[src/rtl/pipe_stage_reg_if.sv]
// Bundle between adjacent pipeline stages: stage controls, incoming word, and the
// registered output word plus occupancy and bubble statistics.
interface pipe_stage_reg_if #(
  parameter int DATA_W = 145,
  parameter int CNT_W  = 16
);
  logic              hold;
  logic              flush;
  logic              bubble_in;
  logic              in_valid;
  logic [DATA_W-1:0] in_data;
  logic              out_valid;
  logic [DATA_W-1:0] out_data;
  logic [3:0]        occupancy;
  logic [CNT_W-1:0]  bubble_cnt;

  modport master (
    output hold, flush, bubble_in, in_valid, in_data,
    input  out_valid, out_data, occupancy, bubble_cnt
  );

  modport slave (
    input  hold, flush, bubble_in, in_valid, in_data,
    output out_valid, out_data, occupancy, bubble_cnt
  );
endinterface

[src/rtl/pipe_stage_reg.sv]
// DEPTH-slot inter-stage pipeline register with hold/flush/bubble control, a DEPTH-cycle
// latency, and a saturating count of invalid words leaving the last slot.
module pipe_stage_reg #(
  parameter int DATA_W     = 145,
  parameter int DEPTH      = 1,
  parameter int CLR_BUBBLE = 1,
  parameter int CNT_W      = 16
) (
  input  logic              clk,
  input  logic              reset,
  pipe_stage_reg_if.slave   bus
);

  logic [DEPTH-1:0]             vld_q, vld_d;
  logic [DEPTH-1:0][DATA_W-1:0] dat_q, dat_d;
  logic [3:0]                   occ_q, occ_d;
  logic [CNT_W-1:0]             cnt_q, cnt_d;
  logic                         in_vld;

  assign in_vld = bus.in_valid & ~bus.bubble_in;

  always_comb begin
    vld_d = vld_q;
    dat_d = dat_q;
    cnt_d = cnt_q;
    occ_d = '0;
    if (bus.flush) begin
      vld_d = '0;
      if (CLR_BUBBLE != 0) begin
        dat_d = '0;
      end
    end else if (!bus.hold) begin
      // The counted bubble is the word leaving the last slot on this edge.
      if (!vld_q[DEPTH-1] && (cnt_q != '1)) begin
        cnt_d = cnt_q + CNT_W'(1);
      end
      for (int i = 1; i < DEPTH; i++) begin
        vld_d[i] = vld_q[i-1];
        dat_d[i] = dat_q[i-1];
      end
      vld_d[0] = in_vld;
      dat_d[0] = (in_vld || (CLR_BUBBLE == 0)) ? bus.in_data : '0;
    end
    for (int i = 0; i < DEPTH; i++) begin
      occ_d = occ_d + 4'(vld_d[i]);
    end
  end

  always_ff @(posedge clk) begin
    if (reset) begin
      vld_q <= '0;
      dat_q <= '0;
      occ_q <= '0;
      cnt_q <= '0;
    end else begin
      vld_q <= vld_d;
      dat_q <= dat_d;
      occ_q <= occ_d;
      cnt_q <= cnt_d;
    end
  end

  assign bus.out_valid  = vld_q[DEPTH-1];
  assign bus.out_data   = dat_q[DEPTH-1];
  assign bus.occupancy  = occ_q;
  assign bus.bubble_cnt = cnt_q;

endmodule

[src/flat_wrapper.sv]
// flat-port wrapper written by rule: the top's interface ports become plain ports
module pipe_stage_reg_flat 
#(
  parameter int DATA_W     = 145,
  parameter int DEPTH      = 1,
  parameter int CLR_BUBBLE = 1,
  parameter int CNT_W      = 16
)
  (clk, reset, bus_hold, bus_flush, bus_bubble_in, bus_in_valid, bus_in_data, bus_out_valid, bus_out_data, bus_occupancy, bus_bubble_cnt);
  pipe_stage_reg_if #(.DATA_W(DATA_W), .CNT_W(CNT_W)) bus_i ();
  input  logic clk;
  input  logic reset;
  input wire logic [$bits(bus_i.hold)-1:0] bus_hold;
  input wire logic [$bits(bus_i.flush)-1:0] bus_flush;
  input wire logic [$bits(bus_i.bubble_in)-1:0] bus_bubble_in;
  input wire logic [$bits(bus_i.in_valid)-1:0] bus_in_valid;
  input wire logic [$bits(bus_i.in_data)-1:0] bus_in_data;
  output wire logic [$bits(bus_i.out_valid)-1:0] bus_out_valid;
  output wire logic [$bits(bus_i.out_data)-1:0] bus_out_data;
  output wire logic [$bits(bus_i.occupancy)-1:0] bus_occupancy;
  output wire logic [$bits(bus_i.bubble_cnt)-1:0] bus_bubble_cnt;
  assign bus_i.hold = bus_hold;
  assign bus_i.flush = bus_flush;
  assign bus_i.bubble_in = bus_bubble_in;
  assign bus_i.in_valid = bus_in_valid;
  assign bus_i.in_data = bus_in_data;
  assign bus_out_valid = bus_i.out_valid;
  assign bus_out_data = bus_i.out_data;
  assign bus_occupancy = bus_i.occupancy;
  assign bus_bubble_cnt = bus_i.bubble_cnt;
  pipe_stage_reg #(.DATA_W(DATA_W), .DEPTH(DEPTH), .CLR_BUBBLE(CLR_BUBBLE), .CNT_W(CNT_W)) u_core (.clk(clk), .reset(reset), .bus(bus_i));
endmodule
[config.mk]
export PLATFORM = ihp-sg13g2
export DESIGN_NAME = pipe_stage_reg_flat
export DESIGN_NICKNAME = d
export VERILOG_FILES = /design/src/rtl/pipe_stage_reg_if.sv /design/src/rtl/pipe_stage_reg.sv /design/src/flat_wrapper.sv
export SDC_FILE = /design/constraint.sdc
export NUM_CORES = 1
export LEC_CHECK = 0
export ABC_AREA = 1
export BUFFER_PORTS_ARGS = -buffer_cell sg13g2_buf_2
export CAP_MARGIN = 20
export CORE_AREA = 20 20 145 240
export CTS_CLUSTER_SIZE = 7
export DETAILED_ROUTE_END_ITERATION = 10
export DIE_AREA = 0 0 165 260
export MAX_ROUTING_LAYER = Metal4
export PLACE_DENSITY = 0.87
export SLEW_MARGIN = 25
export SYNTH_ARGS = -nofsm -noshare
export SYNTH_HDL_FRONTEND = slang
export SYNTH_SLANG_ARGS = --single-unit
[constraint.sdc]
create_clock -name clk -period 2.02 [get_ports clk]
set_clock_uncertainty 0.05 [all_clocks]
set_input_delay 0.202 -clock clk [delete_from_list [all_inputs] [get_ports clk]]
set_output_delay 0.202 -clock clk [all_outputs]
set_load 0.1 [all_outputs]
==> results of run 1 <==
[worst max-delay path, stage by stage (launching register included)]
cell      delay (ns)
dfrbpq_1        0.25
nand2_2         0.10
nor3_2          0.15
nand4_1         0.19
nor3_2          0.16
nand3_1         0.15
nor3_2          0.12
nand3_1         0.13
buf_2           0.13
buf_1           0.12
nand2_1         0.06
nand2_1         0.06
nor2_1          0.08
[per-stage QoR]
step	area, um^2	util, %	total power [mW]	hold WS [ns]	setup WS, ns
5_1_grt	19900	74.1	8.79	0.00573	-0.0155
4_1_cts	19900	73.9	8.53	0.00164	0.101
3_3_place_gp	16200	60.3	4.94	0.237	0.204
6_report	19900	74.1	8.59	0.0170	0.156
3_5_place_dp	16200	60.3	4.95	0.250	0.115
2_1_floorplan	13100	-	4.76	0.205	0.0304
[timing repair]
action                     4_1_cts  5_1_grt
hold endpoints to repair       136        2
hold buffers                   132        2
setup buffers                    0        3
gates resized for setup          0        1
setup endpoints to repair        0        3
[cells in the mapped netlist (2+ instances only)]
cell	n
a21oi_1	12
a22oi_1	145
buf_1	54
buf_2	2
dfrbpq_1	162
inv_1	13
nand2_1	21
nand2_2	5
nand2b_1	4
nand3_1	12
nor2_1	160
nor2b_1	5
nor3_1	3
nor3_2	3
xnor2_1	9
[placed cells by master, fill, tap and decap left out]
master,count
inv_1,15
o21ai_1,1
buf_8,35
tielo,3
buf_1,82
nor2b_1,5
a22oi_1,145
buf_16,16
buf_4,3
tiehi,162
xnor2_1,9
nor3_1,3
nand4_1,1
nand2_2,5
nor3_2,3
dfrbpq_1,162
nand2_1,21
dlygate4sd3_1,134
nand3_1,12
a21oi_1,12
nand2b_1,4
nor2_1,160
buf_2,316
[cell type report]
class,count,area (um^2),area share (%)
sequential,162,7940,39.8
timing repair buffer,537,5740,28.8
multi-input combinational,381,3470,17.4
clock buffer,49,1500,7.55
tie,165,1200,6.01
inverter,13,70.8,0.355
clock inverter,2,10.9,0.0546
[cells by family (layout without fill, tap and decap cells)]
logic type | Yosys count | in the layout | synth area share (%)
xor gates and xnor gates | 9 | 9 | 1.09
buffers and inverters | 71 | 601 | 4.35
AOI/OAI and AO/OA | 158 | 158 | 14.2
and+or+nand+nor | 214 | 214 | 13.8
other | 2 | 165 | 0.122
DFF | 162 | 162 | 66.5
[registers in the layout, summed over array words and instances (netlist names)]
name,count
u_core.bus.bubble_cnt,16
u_core.bus.out_valid,1
u_core.bus.out_data,145
[path summary, 6_finish.rpt]
check / start / slack (ns) / end
min reg2reg: u_core.bus.bubble_cnt[2] / 0.27 / u_core.bus.bubble_cnt[2]
min: bus_in_data[64] / 0.02 / u_core.bus.out_data[64]
max reg2reg: u_core.bus.bubble_cnt[0] / 0.16 / u_core.bus.bubble_cnt[2]
max: u_core.bus.bubble_cnt[0] / 0.16 / u_core.bus.bubble_cnt[2]
[where the power goes]
group | switching, mW | internal, mW | total (mW)
Sequential | 0.0206 | 4.40 | 4.42
Combinational | 0.414 | 0.293 | 0.707
Clock | 1.11 | 2.35 | 3.46
[routing by layer]
layer	wire length [um]	global-route usage (%)	share of wire (%)	vias to the layer above
Metal5	0	-	0	-
Metal4	3750	2.04	8.9	0
Metal3	17200	18.0	41	468
Metal2	21300	33.4	50	3614
Metal1	-	-	-	3505
==> metrics.cfg, run 1 <==
[detailed_routing]
dr.pass1.iters = 5
drcViolationCount = 0
wl_um = 42300
ant_nets = 0
route.vias.total = 7587
drt_iter0_drc = 574
wl_per_cell_um = 32.3
viasPerCell = 5.80

[critical_path]
required_ns = 2.20
crit_path_max_fanout = 7
crit_type = flop to flop
reg2reg_depth = 12
end_kind = flop
start_kind = flop
critPathArrivalTime_ns = 2.05

[die]
dieArea_um2 = 42900
taps = 0
fp.dieW_um = 165
start_util_pct = 44.4
coreArea_um2 = 26900
die_y_um = 260
pin_count = 317
core.rowCount = 57

[clock_tree]
h-tree-depth = 5
cts-root-buf = buf_8
numCtsBuffers = 49
tritoncts = done
cts.path.max_buffers = 3
clkTransAtPathRegs_ns = 0.03
clock_sinks = 162
clock_latency_ns = 0.36

[yosys]
synth-seq-area-share_pct = 66.5
yosys_register_bits = 162
synthTopCellsByArea = dfrbpq_1 (66%), a22oi_1 (13%), nor2_1 (9.7%)
ys_warn_count = 1
synth_cell_types = 21
synth_flop_cell = dfrbpq_1
synth_area_leader_cell = dfrbpq_1
synth.top_cell.area_share_pct = 66.5
synth.avg_cell_area_um2 = 19.4
syn_area_um2 = 11900
synth_cells = 616

[finish]
area_delta_synth_final_pct = 66.9
nets = 1460
n_fill_cell = 955
instances_no_fill = 1309
drive_gt1_share_pct = 28.9
diodes = 0

[run_status]
run_status = finished with violations
violations = max-fanout violations

[timing]
fin_setup_tns_ns = 0
slew_headroom_pct = 79.5
hold_viol = 0
max_freq_mhz = 536
fin_crit_ns = 1.86
tightestPinTransition_ns = 0.514
drv_slew = 0
setup_viol_count_final = 0
drv_fanout = 1
period_share_pct = 92.3

[place]
dp.cells = 1121
place_congestion = 0.797
io_buffers = 313
dp_hpwl_um = 26200

[grt]
grt_pass1_wl_um = 61500
globalRouteOverflowTotal = 0
grt_usage_pct = 17.8
first_global_vias = 7509
antenna_found_initial = 0
grt_max_degree = 17

[power]
ir_worst_vdd_mv = 14.0
power_density_nw_per_um2 = 431
p_leak_nw = 647

[job]
cap_violations = 0

[worst_hold_path]
hold_path_depth = 3
hold_class = primary input to flop

Power figures use the tool's default switching activity.
==> run 2, diff against run 1 <==
CORE_AREA = 20 20 141 233   (was 20 20 145 240)
DIE_AREA = 0 0 161 253   (was 0 0 165 260)
PLACE_DENSITY = 0.91   (was 0.87)
REMOVE_ABC_BUFFERS = 1   (was default)
==> run 2 against run 1 <==
  * Utilization increased by 5.8 points
  * Hold slack got worse by 0.0029 ns
  * Largest cell class unchanged
  * Sequential share of layout area decreased by 0.14 points
  * Largest power group unchanged
  * Final area increased by 0.41%
  * Routed wire length increased by 5.1%
  * The flow still finishes with violations (max-fanout violations)
  * Critical endpoint is now u_core.bus.bubble_cnt[3]
  * Cell count increased by 0.46%
==> metrics.cfg, run 2 (synthesis results as in run 1) <==
[run_status]
run_status = finished with violations
violations = max-fanout violations

[detailed_routing]
route.vias.total = 7757  ; +2.2%
viasPerCell = 5.90  ; +1.8%
wl_metal2_um = 24400  ; +14%
drcViolationCount = 0  ; unchanged
dr.pass1.iters = 5  ; unchanged
ant_nets = 0  ; unchanged
wl_metal4_um = 4490  ; +20%
maxUsedRoutingLayer = Metal4
drt_iter0_drc = 702  ; +22%
wl_um = 44500  ; +5.1%
metal3WireLength_um = 15600  ; -9.5%
wl_per_cell_um = 33.8  ; +4.7%

[timing]
max_freq_mhz = 500  ; -6.8%
fin_setup_tns_ns = 0  ; unchanged
drv_slew = 0  ; unchanged
slew_headroom_pct = 81.4  ; +1.9 points
setup_ws_ns = 0.0200  ; -0.136 ns
tightestPinTransition_ns = 0.466  ; -0.0476 ns
fin_crit_ns = 2.00  ; +0.136 ns
setup_viol_count_final = 0  ; unchanged
period_share_pct = 99.0  ; +6.7 points
drv_fanout = 1  ; unchanged
hold_viol = 0  ; unchanged

[die]
pin_count = 317  ; unchanged
start_util_pct = 47.7  ; +3.3 points
coreArea_um2 = 25000  ; -6.8%
fp.dieW_um = 161  ; -2.4%
die_y_um = 253  ; -2.7%
core.rowCount = 55  ; -3.5%
dieArea_um2 = 40700  ; -5.1%
taps = 0  ; unchanged

[finish]
area_delta_synth_final_pct = 67.6
fin_area_um2 = 20000  ; +0.41%
largest_register_ffs = 145  ; unchanged
final_common_cell = buf_2
instances_no_fill = 1315  ; +0.46%
diodes = 0  ; unchanged
layout_common_cells = buf_2 (321), tiehi (162), nor2_1 (160), dfrbpq_1 (160), a22oi_1 (145)
drive_gt1_share_pct = 29.4  ; +0.48 points
nets = 1466  ; +0.41%

[critical_path]
crit_top_cell = nor3_2
end_kind = flop
crit_type = flop to flop
required_ns = 2.21  ; about the same
critPathArrivalTime_ns = 2.19  ; +0.14 ns
r2r_slack_ns = 0.02  ; -0.14 ns
endpoint = u_core.bus.bubble_cnt[3]
reg2reg_from = u_core.bus.bubble_cnt[0]
r2r-end = u_core.bus.bubble_cnt[3]
max_stage_delay_ns = 0.23  ; -0.02 ns
path_cells = nand2_2 > nor3_2 > nand4_1 > nor3_2 > nand3_1 > nor3_2 > nand3_1 > buf_4 > buf_2 > nand2_1 > nand2_1 > nor2b_1
crit_slowest_cell = nand4_1
crit_path_start = u_core.bus.bubble_cnt[0]
start_kind = flop
crit_path_max_fanout = 7  ; unchanged
reg2reg_depth = 12  ; unchanged

[job]
cap_violations = 0  ; unchanged

[clock_tree]
clock_sinks = 162  ; unchanged
h-tree-depth = 5  ; unchanged
cts.path.max_buffers = 3  ; unchanged
tritoncts = done
clkTransAtPathRegs_ns = 0.03  ; about the same
numCtsBuffers = 49  ; unchanged
cts-root-buf = buf_8
clock_latency_ns = 0.37  ; about the same

[place]
dp.cells = 1124  ; +0.27%
io_buffers = 313  ; unchanged
place_congestion = 0.777  ; -2.5%
dp_hpwl_um = 26600  ; +1.6%
dpl_cell_area_um2 = 16300  ; +0.31%
preCtsSetupSlack_ns = 0.108  ; -0.00660 ns

[grt]
antenna_found_initial = 0  ; unchanged
globalRouteOverflowTotal = 0  ; unchanged
grt_pass1_wl_um = 63200  ; +2.8%
grt_max_degree = 17  ; unchanged
first_global_vias = 7451  ; -0.77%
grt_usage_pct = 19.7  ; +1.9 points

[power]
p_leak_nw = 524  ; -19%
power_density_nw_per_um2 = 430  ; -0.12%
p_total_mw = 8.62  ; +0.28%
ir_worst_vdd_mv = 6.50  ; -54%

[worst_hold_path]
hold_class = primary input to flop

==> run 2: cell count changes in the layout (fill, tap and decap cells not counted) <==
cell / delta
buf_2: +5
buf_4: -1
buf_8: +2
dfrbpq_1: -2
dfrbpq_2: +2
==> run 2: power by group <==
part | internal (mW) | switching, mW | total, mW
sequential | 4.40 | 0.0214 | 4.42
clock | 2.35 | 1.13 | 3.48
combinational | 0.295 | 0.423 | 0.717
==> run 2: worst min-delay path by stage <==
| stage | cells past startpoint | from | endpoint |
|---|---|---|---|
| after CTS | 3 | bus_in_data[125] | u_core.bus.out_data[125] |
| after global routing | 3 | bus_in_data[38] | u_core.bus.out_data[38] |
| after floorplan | 1 | reset | u_core.bus.bubble_cnt[10] |
| after detailed placement | 2 | u_core.bus.bubble_cnt[2] | u_core.bus.bubble_cnt[2] |
| final | 3 | bus_in_data[38] | u_core.bus.out_data[38] |
| after global placement | 2 | u_core.bus.bubble_cnt[2] | u_core.bus.bubble_cnt[2] |
==> run 2: cell type report <==
type / instances / area [um^2]
sequential: 162 / 7940
timing repair buffer: 543 / 5820
clock buffer: 49 / 1500
tie: 165 / 1200
clock inverter: 2 / 10.9
inverter: 13 / 70.8
multi-input combinational: 381 / 3470
fill: 821 / 5030
==> run 2: timing repair <==
item | CTS | global route
setup buffers | 0 | 6
hold buffers | 132 | 2
endpoints found under the setup margin | 0 | 9
resized for setup | 0 | 4
hold endpoints to repair | 136 | 2
==> run 2: critical path, delay by kind of cell, from the launching register on <==
| family | cells | cell delay, ns |
|---|---|---|
| buf+inv | 2 | 0.24 |
| flops | 1 | 0.22 |
| simple gates | 10 | 1.37 |
==> run 2: per-layer routing <==
layer   global-route usage (%)  vias up
Metal1                       -     3525
Metal2                    40.8     3714
Metal3                    16.6      518
Metal4                    2.50        0
Metal5                       -        -
==> run 2: metrics by stage <==
stage	hold WS [ns]	util, %
after floorplan	0.205	-
after global placement	0.237	64.9
after detailed placement	0.246	64.9
after CTS	0.000441	79.6
after global routing	0.00186	79.9
final	0.0141	79.9
==> run 3, diff against run 2 <==
PLACE_DENSITY = 0.8   (was 0.91)
==> run 3 against run 2 <==
  * The flow still finishes with violations (max-fanout violations)
  * Die area stayed put
  * Non-clock buffer count is 2 higher
  * Flip-flop and latch count stayed put
  * Combinational power is 0.7% lower
  * Critical endpoint is now u_core.bus.bubble_cnt[2]
  * Global-route usage is 1.2 points lower
  * Register-to-register slack better by 0.12 ns
  * Clock power is 1% lower
  * Fmax is 6.1% higher
  * Cell count is 0.15% higher
  * Routed wire length is 6.1% lower
==> metrics.cfg, run 3 (synthesis results as in run 1) <==
[run_status]
run_status = finished with violations
violations = max-fanout violations

[clock_tree]
tritoncts = done
cts.path.max_buffers = 3  ; unchanged
clock_sinks = 162  ; unchanged
clkTransAtPathRegs_ns = 0.03  ; about the same
numCtsBuffers = 49  ; unchanged
cts-root-buf = buf_8
clock_latency_ns = 0.37  ; about the same
h-tree-depth = 5  ; unchanged

[critical_path]
end_kind = flop
start_kind = flop
path_buf_inv = 3  ; +1
crit_path_max_fanout = 7  ; unchanged
critPathArrivalTime_ns = 2.07  ; -0.12 ns
path_delay_family = simple AND/OR/NAND/NOR gates
path_cells = nand2_2 > nor3_2 > nand4_1 > buf_2 > nor3_2 > nand3_1 > nor3_2 > nand3_1 > buf_2 > buf_2 > nand2_1 > nand2_1 > nor2_1
r2r_slack_ns = 0.14  ; +0.12 ns
crit_slowest_cell = dfrbpq_1
max_stage_delay_ns = 0.25  ; +0.02 ns
required_ns = 2.21  ; about the same
crit_type = flop to flop

[finish]
n_fill_cell = 843  ; +2.7%
nets = 1468  ; +0.14%
layout_common_cells = buf_2 (322), dfrbpq_1 (162), tiehi (162), nor2_1 (160), a22oi_1 (145)
diodes = 0  ; unchanged
area_delta_synth_final_pct = 67.7  ; about the same
largest_register_ffs = 145  ; unchanged
drive_gt1_share_pct = 29.0  ; -0.35 points
instances_no_fill = 1317  ; +0.15%
final_common_cell = buf_2

[place]
io_buffers = 313  ; unchanged
dp.cells = 1123  ; -0.089%
dp_hpwl_um = 26400  ; -0.89%
place_congestion = 0.774  ; -0.45%

[timing]
rsz0062_at_grt = false
setup_viol_count_final = 0  ; unchanged
drv_fanout = 1  ; unchanged
slew_headroom_pct = 82.2  ; +0.77 points
hold_viol = 0  ; unchanged
hold_slack_ns = 0.0150  ; +0.000935 ns
period_share_pct = 93.3  ; -5.7 points
max_freq_mhz = 531  ; +6.1%
fin_crit_ns = 1.88  ; -0.115 ns
tightestPinTransition_ns = 0.447  ; -0.0193 ns
drv_slew = 0  ; unchanged

[power]
power_density_nw_per_um2 = 428  ; -0.54%
p_leak_nw = 519  ; -1.1%
ir_worst_vdd_mv = 8.72  ; +34%

[grt]
globalRouteOverflowTotal = 0  ; unchanged
grt_pass1_wl_um = 60600  ; -4.1%
grt_max_degree = 17  ; unchanged
first_global_vias = 7479  ; +0.38%
grt_usage_pct = 18.5  ; -1.2 points
antenna_found_initial = 0  ; unchanged

[die]
core.rowCount = 55  ; unchanged
die_y_um = 253  ; unchanged
taps = 0  ; unchanged
start_util_pct = 47.7  ; unchanged
dieArea_um2 = 40700  ; unchanged
fp.dieW_um = 161  ; unchanged
pin_count = 317  ; unchanged
coreArea_um2 = 25000  ; unchanged

[detailed_routing]
drt_iter0_drc = 617  ; -12%
ant_nets = 0  ; unchanged
viasPerCell = 5.73  ; -2.9%
route.vias.total = 7542  ; -2.8%
wl_um = 41800  ; -6.1%
dr.pass1.iters = 5  ; unchanged
drcViolationCount = 0  ; unchanged
wl_per_cell_um = 31.7  ; -6.2%

[worst_hold_path]
hold_class = primary input to flop

[job]
cap_violations = 0  ; unchanged

[run 3: changes by cell type in the layout (fill, tap and decap cells not counted), sizes merged]
cell,delta
dlygate4sd3,+6
buf,-4
[run 3: path summary, 6_finish.rpt]
check,start,to,cells after the start
worst min register to register,u_core.bus.bubble_cnt[12],u_core.bus.bubble_cnt[12],2
worst min-delay path,bus_in_data[10],u_core.bus.out_data[10],3
worst max register to register,u_core.bus.bubble_cnt[0],u_core.bus.bubble_cnt[2],13
worst max-delay path,u_core.bus.bubble_cnt[0],u_core.bus.bubble_cnt[2],13
[run 3: tightest hold or removal path: stages]
cell and delay, ns:
buf_2 0.06, a22oi_1 0.09, nor2_1 0.04
[run 3: where the power goes]
part	total (mW)	internal [mW]	switching, mW
Sequential	4.42	4.40	0.0210
Combinational	0.712	0.297	0.414
Clock	3.44	2.35	1.09
[run 3: layer usage]
metal	routed length [um]	GRT usage [%]
Metal5	0	-
Metal4	3070	1.21
Metal3	15800	17.0
Metal2	22900	37.9
[run 3: layout make-up]
cell class                      count  area (um^2)  share of cell area [%]
Tie cell                          165         1200                    5.98
Inverter                           13         70.8                   0.353
Timing Repair Buffer              545         5840                    29.2
Clock inverter                      2         10.9                  0.0543
Sequential cell                   162         7940                    39.6
Clock buffer                       49         1500                    7.51
Multi-Input combinational cell    381         3470                    17.3
[run 3: metrics by stage]
stage,util (%),TNS (ns),power (mW),worst slack (ns),cell area (um^2)
floorplan,-,-97.00,4.74,-0.715,12700
global placement,64.7,0,4.95,0.328,16200
detailed placement,64.7,0,4.95,0.241,16200
CTS,79.9,0,8.52,0.198,20000
global route,80.0,0,8.76,0.0142,20000
finish,80.0,0,8.58,0.135,20000
[run 3: timing repair]
action,in CTS,in global routing
setup endpoints to repair,0,5
resized for setup,0,1
hold endpoints to repair,144,0
setup buffers,0,3
hold buffers,140,0
